<file path="src/rtl/cc_pkg.sv">
// Shared constants and types for the cache-controller R-beat serializer.
package cc_pkg;

  localparam int CC_LINE_W = 512;
  localparam int CC_BEAT_W = 64;
  localparam int CC_BEATS  = CC_LINE_W / CC_BEAT_W;
  localparam int CC_ID_W   = 4;
  localparam int CC_OFS_W  = $clog2(CC_BEATS);

  localparam logic [1:0] RRESP_OKAY = 2'b00;

  // One buffered cache line with its AXI ID and critical-word index.
  typedef struct packed {
    logic [CC_ID_W-1:0]   id;
    logic [CC_OFS_W-1:0]  ofs;
    logic [CC_LINE_W-1:0] data;
  } cc_line_entry_t;

  // Wrapping word index: critical word first, then ascending mod CC_BEATS.
  function automatic logic [CC_OFS_W-1:0] beat_idx(input logic [CC_OFS_W-1:0] ofs,
                                                    input logic [CC_OFS_W-1:0] cnt);
    return ofs + cnt;
  endfunction

endpackage

</file>
<file path="src/rtl/cc_rbeat_serializer_if.sv">
// Line-in / R-beat-out bundle. slave = serializer view, master = producer/consumer view.
interface cc_rbeat_serializer_if #(
  parameter int ID_WIDTH   = cc_pkg::CC_ID_W,
  parameter int BEAT_WIDTH = cc_pkg::CC_BEAT_W,
  parameter int LINE_WIDTH = cc_pkg::CC_LINE_W
);
  // line side
  logic                  line_valid_i;
  logic                  line_ready_o;
  logic [ID_WIDTH-1:0]   line_id_i;
  logic [2:0]            line_ofs_i;
  logic [LINE_WIDTH-1:0] line_data_i;
  // INCT R channel
  logic [ID_WIDTH-1:0]   inct_rid_o;
  logic [BEAT_WIDTH-1:0] inct_rdata_o;
  logic [1:0]            inct_rresp_o;
  logic                  inct_rlast_o;
  logic                  inct_rvalid_o;
  logic                  inct_rready_i;

  modport slave (
    input  line_valid_i, line_id_i, line_ofs_i, line_data_i, inct_rready_i,
    output line_ready_o, inct_rid_o, inct_rdata_o, inct_rresp_o, inct_rlast_o, inct_rvalid_o
  );

  modport master (
    output line_valid_i, line_id_i, line_ofs_i, line_data_i, inct_rready_i,
    input  line_ready_o, inct_rid_o, inct_rdata_o, inct_rresp_o, inct_rlast_o, inct_rvalid_o
  );
endinterface

</file>
<file path="src/rtl/cc_line_buf.sv">
// Two-entry line FIFO: one line drains from the head while the next loads at the tail.
// ready_o is registered and reflects next-cycle occupancy < 2.
module cc_line_buf
  import cc_pkg::*;
(
  input  logic           clk,
  input  logic           rst_n,
  input  logic           push_i,
  input  cc_line_entry_t push_entry_i,
  input  logic           pop_i,
  output cc_line_entry_t head_o,
  output logic           full_o,
  output logic           empty_o,
  output logic           ready_o
);
  localparam int DEPTH = 2;

  cc_line_entry_t mem_q [DEPTH];
  logic           head_q, head_d;
  logic           tail_q, tail_d;
  logic [1:0]     occ_q, occ_d;
  logic           ready_q, ready_d;

  // Pointer/occupancy next state; simultaneous push+pop keeps occupancy.
  always_comb begin
    head_d = head_q;
    tail_d = tail_q;
    occ_d  = occ_q;
    if (push_i) tail_d = ~tail_q;
    if (pop_i)  head_d = ~head_q;
    case ({push_i, pop_i})
      2'b10:   occ_d = occ_q + 2'd1;
      2'b01:   occ_d = occ_q - 2'd1;
      default: occ_d = occ_q;
    endcase
    ready_d = (occ_d < 2'd2);
  end

  // Control state; ready stays low through reset and rises on the first edge after.
  always_ff @(posedge clk or negedge rst_n) begin
    if (!rst_n) begin
      head_q  <= 1'b0;
      tail_q  <= 1'b0;
      occ_q   <= 2'd0;
      ready_q <= 1'b0;
    end else begin
      head_q  <= head_d;
      tail_q  <= tail_d;
      occ_q   <= occ_d;
      ready_q <= ready_d;
    end
  end

  // Line storage; contents are don't-care after reset so no reset here.
  always_ff @(posedge clk) begin
    if (push_i) mem_q[tail_q] <= push_entry_i;
  end

  assign head_o  = mem_q[head_q];
  assign full_o  = (occ_q == 2'd2);
  assign empty_o = (occ_q == 2'd0);
  assign ready_o = ready_q;

endmodule

</file>
<file path="src/rtl/cc_rbeat_serializer.sv">
// Cache-line to AXI R-burst serializer: each 512-bit line leaves as an 8-beat
// wrapping burst, critical word first, rlast on the 8th beat.
// Optional perf counters (stall/burst) are built when CC_RBEAT_PERF_EN is defined.
module cc_rbeat_serializer
  import cc_pkg::*;
(
  input  logic clk,
  input  logic rst_n,
  cc_rbeat_serializer_if.slave bus
`ifdef CC_RBEAT_PERF_EN
  ,
  output logic [31:0] stall_cnt_o,
  output logic [31:0] burst_cnt_o
`endif
);
  localparam logic [CC_OFS_W-1:0] LAST_BEAT = CC_OFS_W'(CC_BEATS - 1);

  cc_line_entry_t                     wr_entry, head;
  logic                               push, pop, full, empty, ready;
  logic                               rvalid, beat_hs, last_beat;
  logic [CC_OFS_W-1:0]                cnt_q, cnt_d, idx;
  logic [CC_BEATS-1:0][CC_BEAT_W-1:0] words;

  assign wr_entry = {bus.line_id_i, bus.line_ofs_i, bus.line_data_i};
  // full is redundant with ready but keeps the buffer safe on its own.
  assign push     = bus.line_valid_i && ready && !full;

  cc_line_buf u_buf (
    .clk          (clk),
    .rst_n        (rst_n),
    .push_i       (push),
    .push_entry_i (wr_entry),
    .pop_i        (pop),
    .head_o       (head),
    .full_o       (full),
    .empty_o      (empty),
    .ready_o      (ready)
  );

  assign rvalid    = !empty;
  assign beat_hs   = rvalid && bus.inct_rready_i;
  assign last_beat = (cnt_q == LAST_BEAT);
  assign pop       = beat_hs && last_beat;

  // Beat counter advances per handshake and restarts when the line retires.
  always_comb begin
    cnt_d = cnt_q;
    if (pop)          cnt_d = '0;
    else if (beat_hs) cnt_d = cnt_q + 1'b1;
  end

  // Beat counter register; reset drops any partial burst.
  always_ff @(posedge clk or negedge rst_n) begin
    if (!rst_n) cnt_q <= '0;
    else        cnt_q <= cnt_d;
  end

  // Outputs depend only on head/cnt, so they hold steady under backpressure.
  assign words = head.data;
  assign idx   = beat_idx(head.ofs, cnt_q);

  assign bus.line_ready_o  = ready;
  assign bus.inct_rvalid_o = rvalid;
  assign bus.inct_rid_o    = rvalid ? head.id : '0;
  assign bus.inct_rdata_o  = rvalid ? words[idx] : '0;
  assign bus.inct_rlast_o  = rvalid && last_beat;
  assign bus.inct_rresp_o  = RRESP_OKAY;

`ifdef CC_RBEAT_PERF_EN
  logic [31:0] stall_q, burst_q;

  // Saturating counters: stalled beat cycles and completed bursts.
  always_ff @(posedge clk or negedge rst_n) begin
    if (!rst_n) begin
      stall_q <= '0;
      burst_q <= '0;
    end else begin
      if (rvalid && !bus.inct_rready_i && (stall_q != 32'hFFFF_FFFF)) stall_q <= stall_q + 32'd1;
      if (pop && (burst_q != 32'hFFFF_FFFF))                          burst_q <= burst_q + 32'd1;
    end
  end

  assign stall_cnt_o = stall_q;
  assign burst_cnt_o = burst_q;
`endif

endmodule

</file>
<file path="src/flat_wrapper.sv">
// flat-port wrapper written by rule: the top's interface ports become plain ports
module cc_rbeat_serializer_flat import cc_pkg::*;
  (clk, rst_n, bus_line_valid_i, bus_line_id_i, bus_line_ofs_i, bus_line_data_i, bus_inct_rready_i, bus_line_ready_o, bus_inct_rid_o, bus_inct_rdata_o, bus_inct_rresp_o, bus_inct_rlast_o, bus_inct_rvalid_o);
  cc_rbeat_serializer_if bus_i ();
  input  logic clk;
  input  logic rst_n;
  input wire logic [$bits(bus_i.line_valid_i)-1:0] bus_line_valid_i;
  input wire logic [$bits(bus_i.line_id_i)-1:0] bus_line_id_i;
  input wire logic [$bits(bus_i.line_ofs_i)-1:0] bus_line_ofs_i;
  input wire logic [$bits(bus_i.line_data_i)-1:0] bus_line_data_i;
  input wire logic [$bits(bus_i.inct_rready_i)-1:0] bus_inct_rready_i;
  output wire logic [$bits(bus_i.line_ready_o)-1:0] bus_line_ready_o;
  output wire logic [$bits(bus_i.inct_rid_o)-1:0] bus_inct_rid_o;
  output wire logic [$bits(bus_i.inct_rdata_o)-1:0] bus_inct_rdata_o;
  output wire logic [$bits(bus_i.inct_rresp_o)-1:0] bus_inct_rresp_o;
  output wire logic [$bits(bus_i.inct_rlast_o)-1:0] bus_inct_rlast_o;
  output wire logic [$bits(bus_i.inct_rvalid_o)-1:0] bus_inct_rvalid_o;
  assign bus_i.line_valid_i = bus_line_valid_i;
  assign bus_i.line_id_i = bus_line_id_i;
  assign bus_i.line_ofs_i = bus_line_ofs_i;
  assign bus_i.line_data_i = bus_line_data_i;
  assign bus_i.inct_rready_i = bus_inct_rready_i;
  assign bus_line_ready_o = bus_i.line_ready_o;
  assign bus_inct_rid_o = bus_i.inct_rid_o;
  assign bus_inct_rdata_o = bus_i.inct_rdata_o;
  assign bus_inct_rresp_o = bus_i.inct_rresp_o;
  assign bus_inct_rlast_o = bus_i.inct_rlast_o;
  assign bus_inct_rvalid_o = bus_i.inct_rvalid_o;
  cc_rbeat_serializer u_core (.clk(clk), .rst_n(rst_n), .bus(bus_i));
endmodule
</file>
<file path="config.mk">
export PLATFORM = ihp-sg13g2
export DESIGN_NAME = cc_rbeat_serializer_flat
export DESIGN_NICKNAME = d
export VERILOG_FILES = /design/src/rtl/cc_pkg.sv /design/src/rtl/cc_rbeat_serializer_if.sv /design/src/rtl/cc_line_buf.sv /design/src/rtl/cc_rbeat_serializer.sv /design/src/flat_wrapper.sv
export SDC_FILE = /design/constraint.sdc
export NUM_CORES = 1
export LEC_CHECK = 0
export BUFFER_PORTS_ARGS = -buffer_cell sg13g2_buf_2
export CAP_MARGIN = 20
export CORE_MARGIN = 25
export CORE_UTILIZATION = 50
export DETAILED_ROUTE_END_ITERATION = 7
export PLACE_DENSITY = 0.72
export SYNTH_ARGS = -nofsm -noshare
export SYNTH_HDL_FRONTEND = slang
export SYNTH_SLANG_ARGS = --single-unit
</file>
<file path="constraint.sdc">
create_clock -name clk -period 3.6 [get_ports clk]
set_input_delay 0.36 -clock clk [delete_from_list [all_inputs] [get_ports clk]]
set_output_delay 0.36 -clock clk [all_outputs]
set_load 0.02 [all_outputs]
</file>
==> reports/metrics.cfg, run 1 <==
[floorplanning]
die_area_um2 = 215000
core_area_um2 = 170000
die_h_um = 464
tap_cells = 0
die_w_um = 464
initial_core_util = 0.503
rows = 109
pin_count = 596

[sta]
fmax_mhz = 325
finalSetupTns_ps = 0
skew_ps = 14.5
drv_slew = 0
fanout_violations = 1
finalHoldViolCount = 0
relSlewSlack = 0.675
finalCritPeriodShare = 0.856
fin_crit_ps = 3080
worstMarginPinSlew_ps = 815
final-setup-viol-count = 0
rsz0062_at_grt = no

[clock_network]
cts_setup_buffers = 0
clk_path_buf_depth = 4
cts_resized = 0
clkLatencyLatePin_ps = 420
cts_num_sinks = 1046
clk_pin_slew_ps = 30
cts_max_level = 5
hold_buffers = 0
cts_made_buffers = 180
cts_tree = built
clockRootBuffer = buf_16

[worst_setup_path]
worstPathRequired_ps = 3240
cp_data_arrival_time_ps = 2720
cp-start-kind = flip-flop
crit_fanout = 8
criticalPathCategory = reg2out
crit_path_end_kind = output pin

[detailed_routing]
wire_per_inst_um = 38.4
first_pass_iters = 4
ant_nets = 0
vias_per_cell = 5.82
routed_wl_mm = 183
route.detailed.drc = 0
drtIter0Drc = 1242
num_vias = 27686

[synth]
synth.avg_cell_area_um2 = 30.3
ys_ff_latch = 1046
yosys_warnings = 1
yosysSeqAreaShare = 0.598
syn_inst = 2832
yosys.cell_types.count = 32
synthesis.area_um2 = 85700

[place]
port_buffers = 593
routabilityCongestion = 0.567
dp_hpwl_mm = 147

[grt]
gr-total-overflow = 0
grt_pass1_wl_mm = 260
grt_pass1_vias = 31066
grt_max_degree = 17
grt.total_usage = 0.107
antenna_found_initial = 1

[cells_and_area]
layout.nets = 5280
fin_util = 0.626
multi_input_area_um2 = 31400
diodes = 0
final_layout_size_suffix_gt1_frac = 0.189
fillers = 7708
areaGrowthSynthToFinish_pct = 24.2
ff_latch_area_um2 = 51200

[run]
cap_violations = 0

[hold_path]
min-delay-path-class = in2reg

[status]
status = finished with violations
violations = fanout limit

==> metal layers <==
| layer | routed length (um) | vias up | part of all wire | GRT usage |
|---|---|---|---|---|
| Metal2 | 95700 | 12840 | 0.52 | 0.250 |
| Metal3 | 85700 | 219 | 0.47 | 0.184 |
| Metal4 | 1210 | 4 | 0.0066 | 0.0000578 |
| Metal1 | - | 14623 | - | - |
| Metal5 | 192 | - | 0.0011 | 0.000361 |
==> worst max-delay path, stage by stage, from the launching register on <==
cell      delay, ps
dfrbpq_1        210
buf_1           160
mux2_2          220
xor2_1          170
xor2_1          210
buf_8           140
buf_1           120
buf_1           250
buf_1           280
mux4_1          200
a22oi_1         140
nand2_2          90
buf_2           120
==> cells in the final DEF (no fill, tap or decap), types with 5 or more instances in the layout <==
cell | netlist | layout
xnor2_1 | 7 | 7
nand2_1 | 14 | 14
dfrbpq_1 | 1046 | 1046
nand2_2 | 60 | 60
buf_1 | 29 | 276
a22oi_1 | 128 | 128
nand2b_1 | 5 | 5
buf_2 | 114 | 643
xor2_1 | 7 | 7
tiehi | 1 | 1038
buf_16 | 14 | 183
nor2_1 | 9 | 9
mux2_1 | 1040 | 1040
a21oi_1 | 10 | 10
mux4_1 | 255 | 255
==> path summary, 6_finish.rpt <==
check	from	end	slack [ps]	cells after the start
max	u_core.u_buf.head_q	bus_inct_rdata_o[45]	520	12
min	bus_line_data_i[253]	u_core.u_buf.mem_q[0][253]	140	2
max reg2reg	u_core.u_buf.ready_o	u_core.u_buf.mem_q[0][460]	1350	7
min reg2reg	u_core.u_buf.tail_q	u_core.u_buf.tail_q	290	1
max in group asynchronous	rst_n	u_core.u_buf.occ_q[0]	3330	1
min in group asynchronous	rst_n	u_core.u_buf.head_q	250	1
==> per-stage QoR <==
stage | worst slack [ps] | instances | hold WS (ps) | area (um^2)
6_report | 520 | 4759 | 141 | 107000
5_1_grt | 299 | 4759 | 28.6 | 107000
4_1_cts | 456 | 4759 | 41.4 | 107000
3_5_place_dp | 974 | 4575 | 286 | 98200
3_3_place_gp | 1000 | 4575 | 276 | 98200
2_1_floorplan | 1750 | 3870 | 266 | 93300
==> layout make-up <==
cell class	instances	share of cell area
flip-flops and latches	1046	0.481
multi-input cells	1560	0.295
clock buffers	183	0.0779
repair buffers	924	0.0745
tie cells	1040	0.0709
inverters	5	0.000273
clock inverters	1	0.0000681
==> state kept, by name, indices dropped and copies added, names as in the netlist <==
signal / cells
u_core.cnt_q: 3
u_core.u_buf.head_q: 1
u_core.u_buf.mem_q: 1038
u_core.u_buf.occ_q: 2
u_core.u_buf.ready_o: 1
u_core.u_buf.tail_q: 1
==> cells in the mapped netlist (all sizes together) <==
| master | instances | area [um^2] |
|---|---|---|
| nand2b | 5 | 45.4 |
| tiehi | 1 | 7.26 |
| dfrbpq | 1046 | 51200 |
| nor3 | 3 | 34.5 |
| a21o | 4 | 50.8 |
| inv | 5 | 29.0 |
| nand3b | 2 | 25.4 |
| and2 | 1 | 9.07 |
| a21oi | 13 | 134 |
| xor2 | 7 | 102 |
| tielo | 1 | 7.26 |
| nor2 | 9 | 65.3 |
| buf | 219 | 3000 |
| mux2 | 1042 | 18900 |
| nand2 | 74 | 755 |
| a221oi | 1 | 14.5 |
| a22oi | 128 | 1390 |
| o21ai | 2 | 18.1 |
| mux4 | 255 | 9720 |
| and3 | 3 | 38.1 |
| nand3 | 3 | 27.2 |
| nor2b | 1 | 9.07 |
| xnor2 | 7 | 102 |
==> kinds of logic (layout without fill, tap and decap cells) <==
| family | Yosys count | in the layout | share of synthesized area |
|---|---|---|---|
| buf+inv | 224 | 1113 | 0.0353 |
| other cells | 2 | 1040 | 0.000169 |
| flops | 1046 | 1046 | 0.598 |
| mux | 1297 | 1297 | 0.334 |
| xor+xnor | 14 | 14 | 0.00237 |
| simple gates | 101 | 101 | 0.0118 |
| compound gates | 148 | 148 | 0.0187 |
Power of run 1 is not shown: default switching activity piles up to over one toggle a cycle in this logic, so the estimate is an artifact.
==> inputs of run 2 (changes only) <==
--- a/config.mk
+++ b/config.mk
@@ -10,7 +10,7 @@
 export CORE_MARGIN = 25
 export CORE_UTILIZATION = 50
 export DETAILED_ROUTE_END_ITERATION = 7
-export PLACE_DENSITY = 0.72
+export PLACE_DENSITY = 0.71
 export SYNTH_ARGS = -nofsm -noshare
 export SYNTH_HDL_FRONTEND = slang
 export SYNTH_SLANG_ARGS = --single-unit
==> run 2 against run 1 <==
  * The run still ends with fanout limit unresolved
  * Core utilization is essentially flat
  * Sequential cell count is the same
  * Register-to-register slack improved by 110 ps
  * Critical path depth fell by 5
  * Via count barely moved
==> reports/metrics.cfg, run 2 (synthesized netlist as in run 1, its figures left out) <==
[status]
status = finished with violations
violations = fanout limit

[cells_and_area]
final_cell_mix = dfrbpq_1, mux2_1, tiehi
top_regs = u_core.u_buf.mem_q: 1038 flops, u_core.cnt_q: 3 flops, u_core.u_buf.occ_q: 2 flops
areaGrowthSynthToFinish_pct = 24.3
top_register = u_core.u_buf.mem_q
final_layout_size_suffix_gt1_frac = 0.189
layout.nets = 5282
largest_reg_flops = 1038
final_common_cell = dfrbpq_1

[clock_network]
hold_buffers = 0
cts_tree = built
cts_resized = 0
clk_path_buf_depth = 4
clk_pin_slew_ps = 20
clkLatencyLatePin_ps = 410
cts_setup_buffers = 0
cts_num_sinks = 1046
clockRootBuffer = buf_16
cts_max_level = 5
cts_made_buffers = 180

[place]
port_buffers = 593
dp_hpwl_mm = 147
routabilityCongestion = 0.568

[sta]
final-setup-viol-count = 0
rsz0062_at_grt = no
skew_ps = 11.2
finalHoldViolCount = 0
fin_crit_ps = 2990
finalCritPeriodShare = 0.830
fanout_violations = 1
relSlewSlack = 0.673
worstMarginPinSlew_ps = 819
fmax_mhz = 335
finalSetupTns_ps = 0
drv_slew = 0

[worst_setup_path]
crit_fanout = 8
cp-start-kind = flip-flop
criticalPathCategory = reg2out
worstPathRequired_ps = 3240
crit_path_end_kind = output pin
cp_data_arrival_time_ps = 2630

[floorplanning]
rows = 109
core_area_um2 = 170000
initial_core_util = 0.503
die_h_um = 464
pin_count = 596
die_w_um = 464
die_area_um2 = 215000
tap_cells = 0

[grt]
globalRoutemetal4Util = 0.00110
antenna_found_initial = 1
grt.total_usage = 0.107
grt_pass1_vias = 30982
grt.metal2_usage = 0.253
grt_max_degree = 17
grt_pass1_wl_mm = 259
use_metal3 = 0.180
gr-total-overflow = 0
grt.busiest_layer = Metal2

[run]
cap_violations = 0

[hold_path]
min-delay-path-class = in2reg

[detailed_routing]
drtIter0Drc = 1175
first_pass_iters = 4
vias_per_cell = 5.81
num_vias = 27688
route.detailed.drc = 0
ant_nets = 0
routed_wl_mm = 183
wire_per_inst_um = 38.3

[run 2: through the flow]
stage / hold slack, ps / utilization / setup slack (ps) / instances / instance area (um^2)
detailed placement: 281 / 0.577 / 870 / 4577 / 98300
global placement: 277 / 0.577 / 1010 / 4577 / 98300
floorplan: 266 / - / 1750 / 3870 / 93300
CTS: 39.8 / 0.626 / 353 / 4761 / 107000
global route: 43.4 / 0.626 / 249 / 4761 / 107000
finish: 140 / 0.626 / 612 / 4762 / 107000
[run 2: routing by layer]
metal / up-vias / routed length (um) / part of all wire
Metal1: 14618 / - / -
Metal2: 12838 / 97200 / 0.53
Metal3: 230 / 84000 / 0.46
Metal4: 2 / 1460 / 0.0080
Metal5: - / 14 / 0.000077
[run 2: worst max-delay path, cell delays in order, from the launching register on]
cell and delay, ps:
dfrbpq_1 240, xnor2_1 660, buf_2 430, buf_2 300, mux4_1 290, a22oi_1 130
nand2_2 70, buf_2 110
[run 2: area by class of cell]
type / instances / area, um^2
Clock buffer: 183 / 8300
Timing Repair Buffer: 926 / 7990
Sequential cell: 1046 / 51200
Antenna cell: 1 / 5.44
Fill cell: 7764 / 63700
Clock inverter: 1 / 7.26
Multi-Input combinational cell: 1560 / 31400
Inverter: 5 / 29.0
Tie cell: 1040 / 7550
[run 2: worst paths after layout]
kind	from	slack [ps]	cells past startpoint	endpoint
worst max-delay path	u_core.u_buf.mem_q[0][512]	610	7	bus_inct_rdata_o[51]
worst min-delay path	bus_line_data_i[331]	140	2	u_core.u_buf.mem_q[0][331]
worst max register to register	u_core.u_buf.ready_o	1460	7	u_core.u_buf.mem_q[0][295]
worst min register to register	u_core.u_buf.tail_q	290	1	u_core.u_buf.tail_q
min in group asynchronous	rst_n	240	1	u_core.cnt_q[0]
max in group asynchronous	rst_n	3340	1	u_core.u_buf.occ_q[0]
Power of run 2 is left out for the same reason.
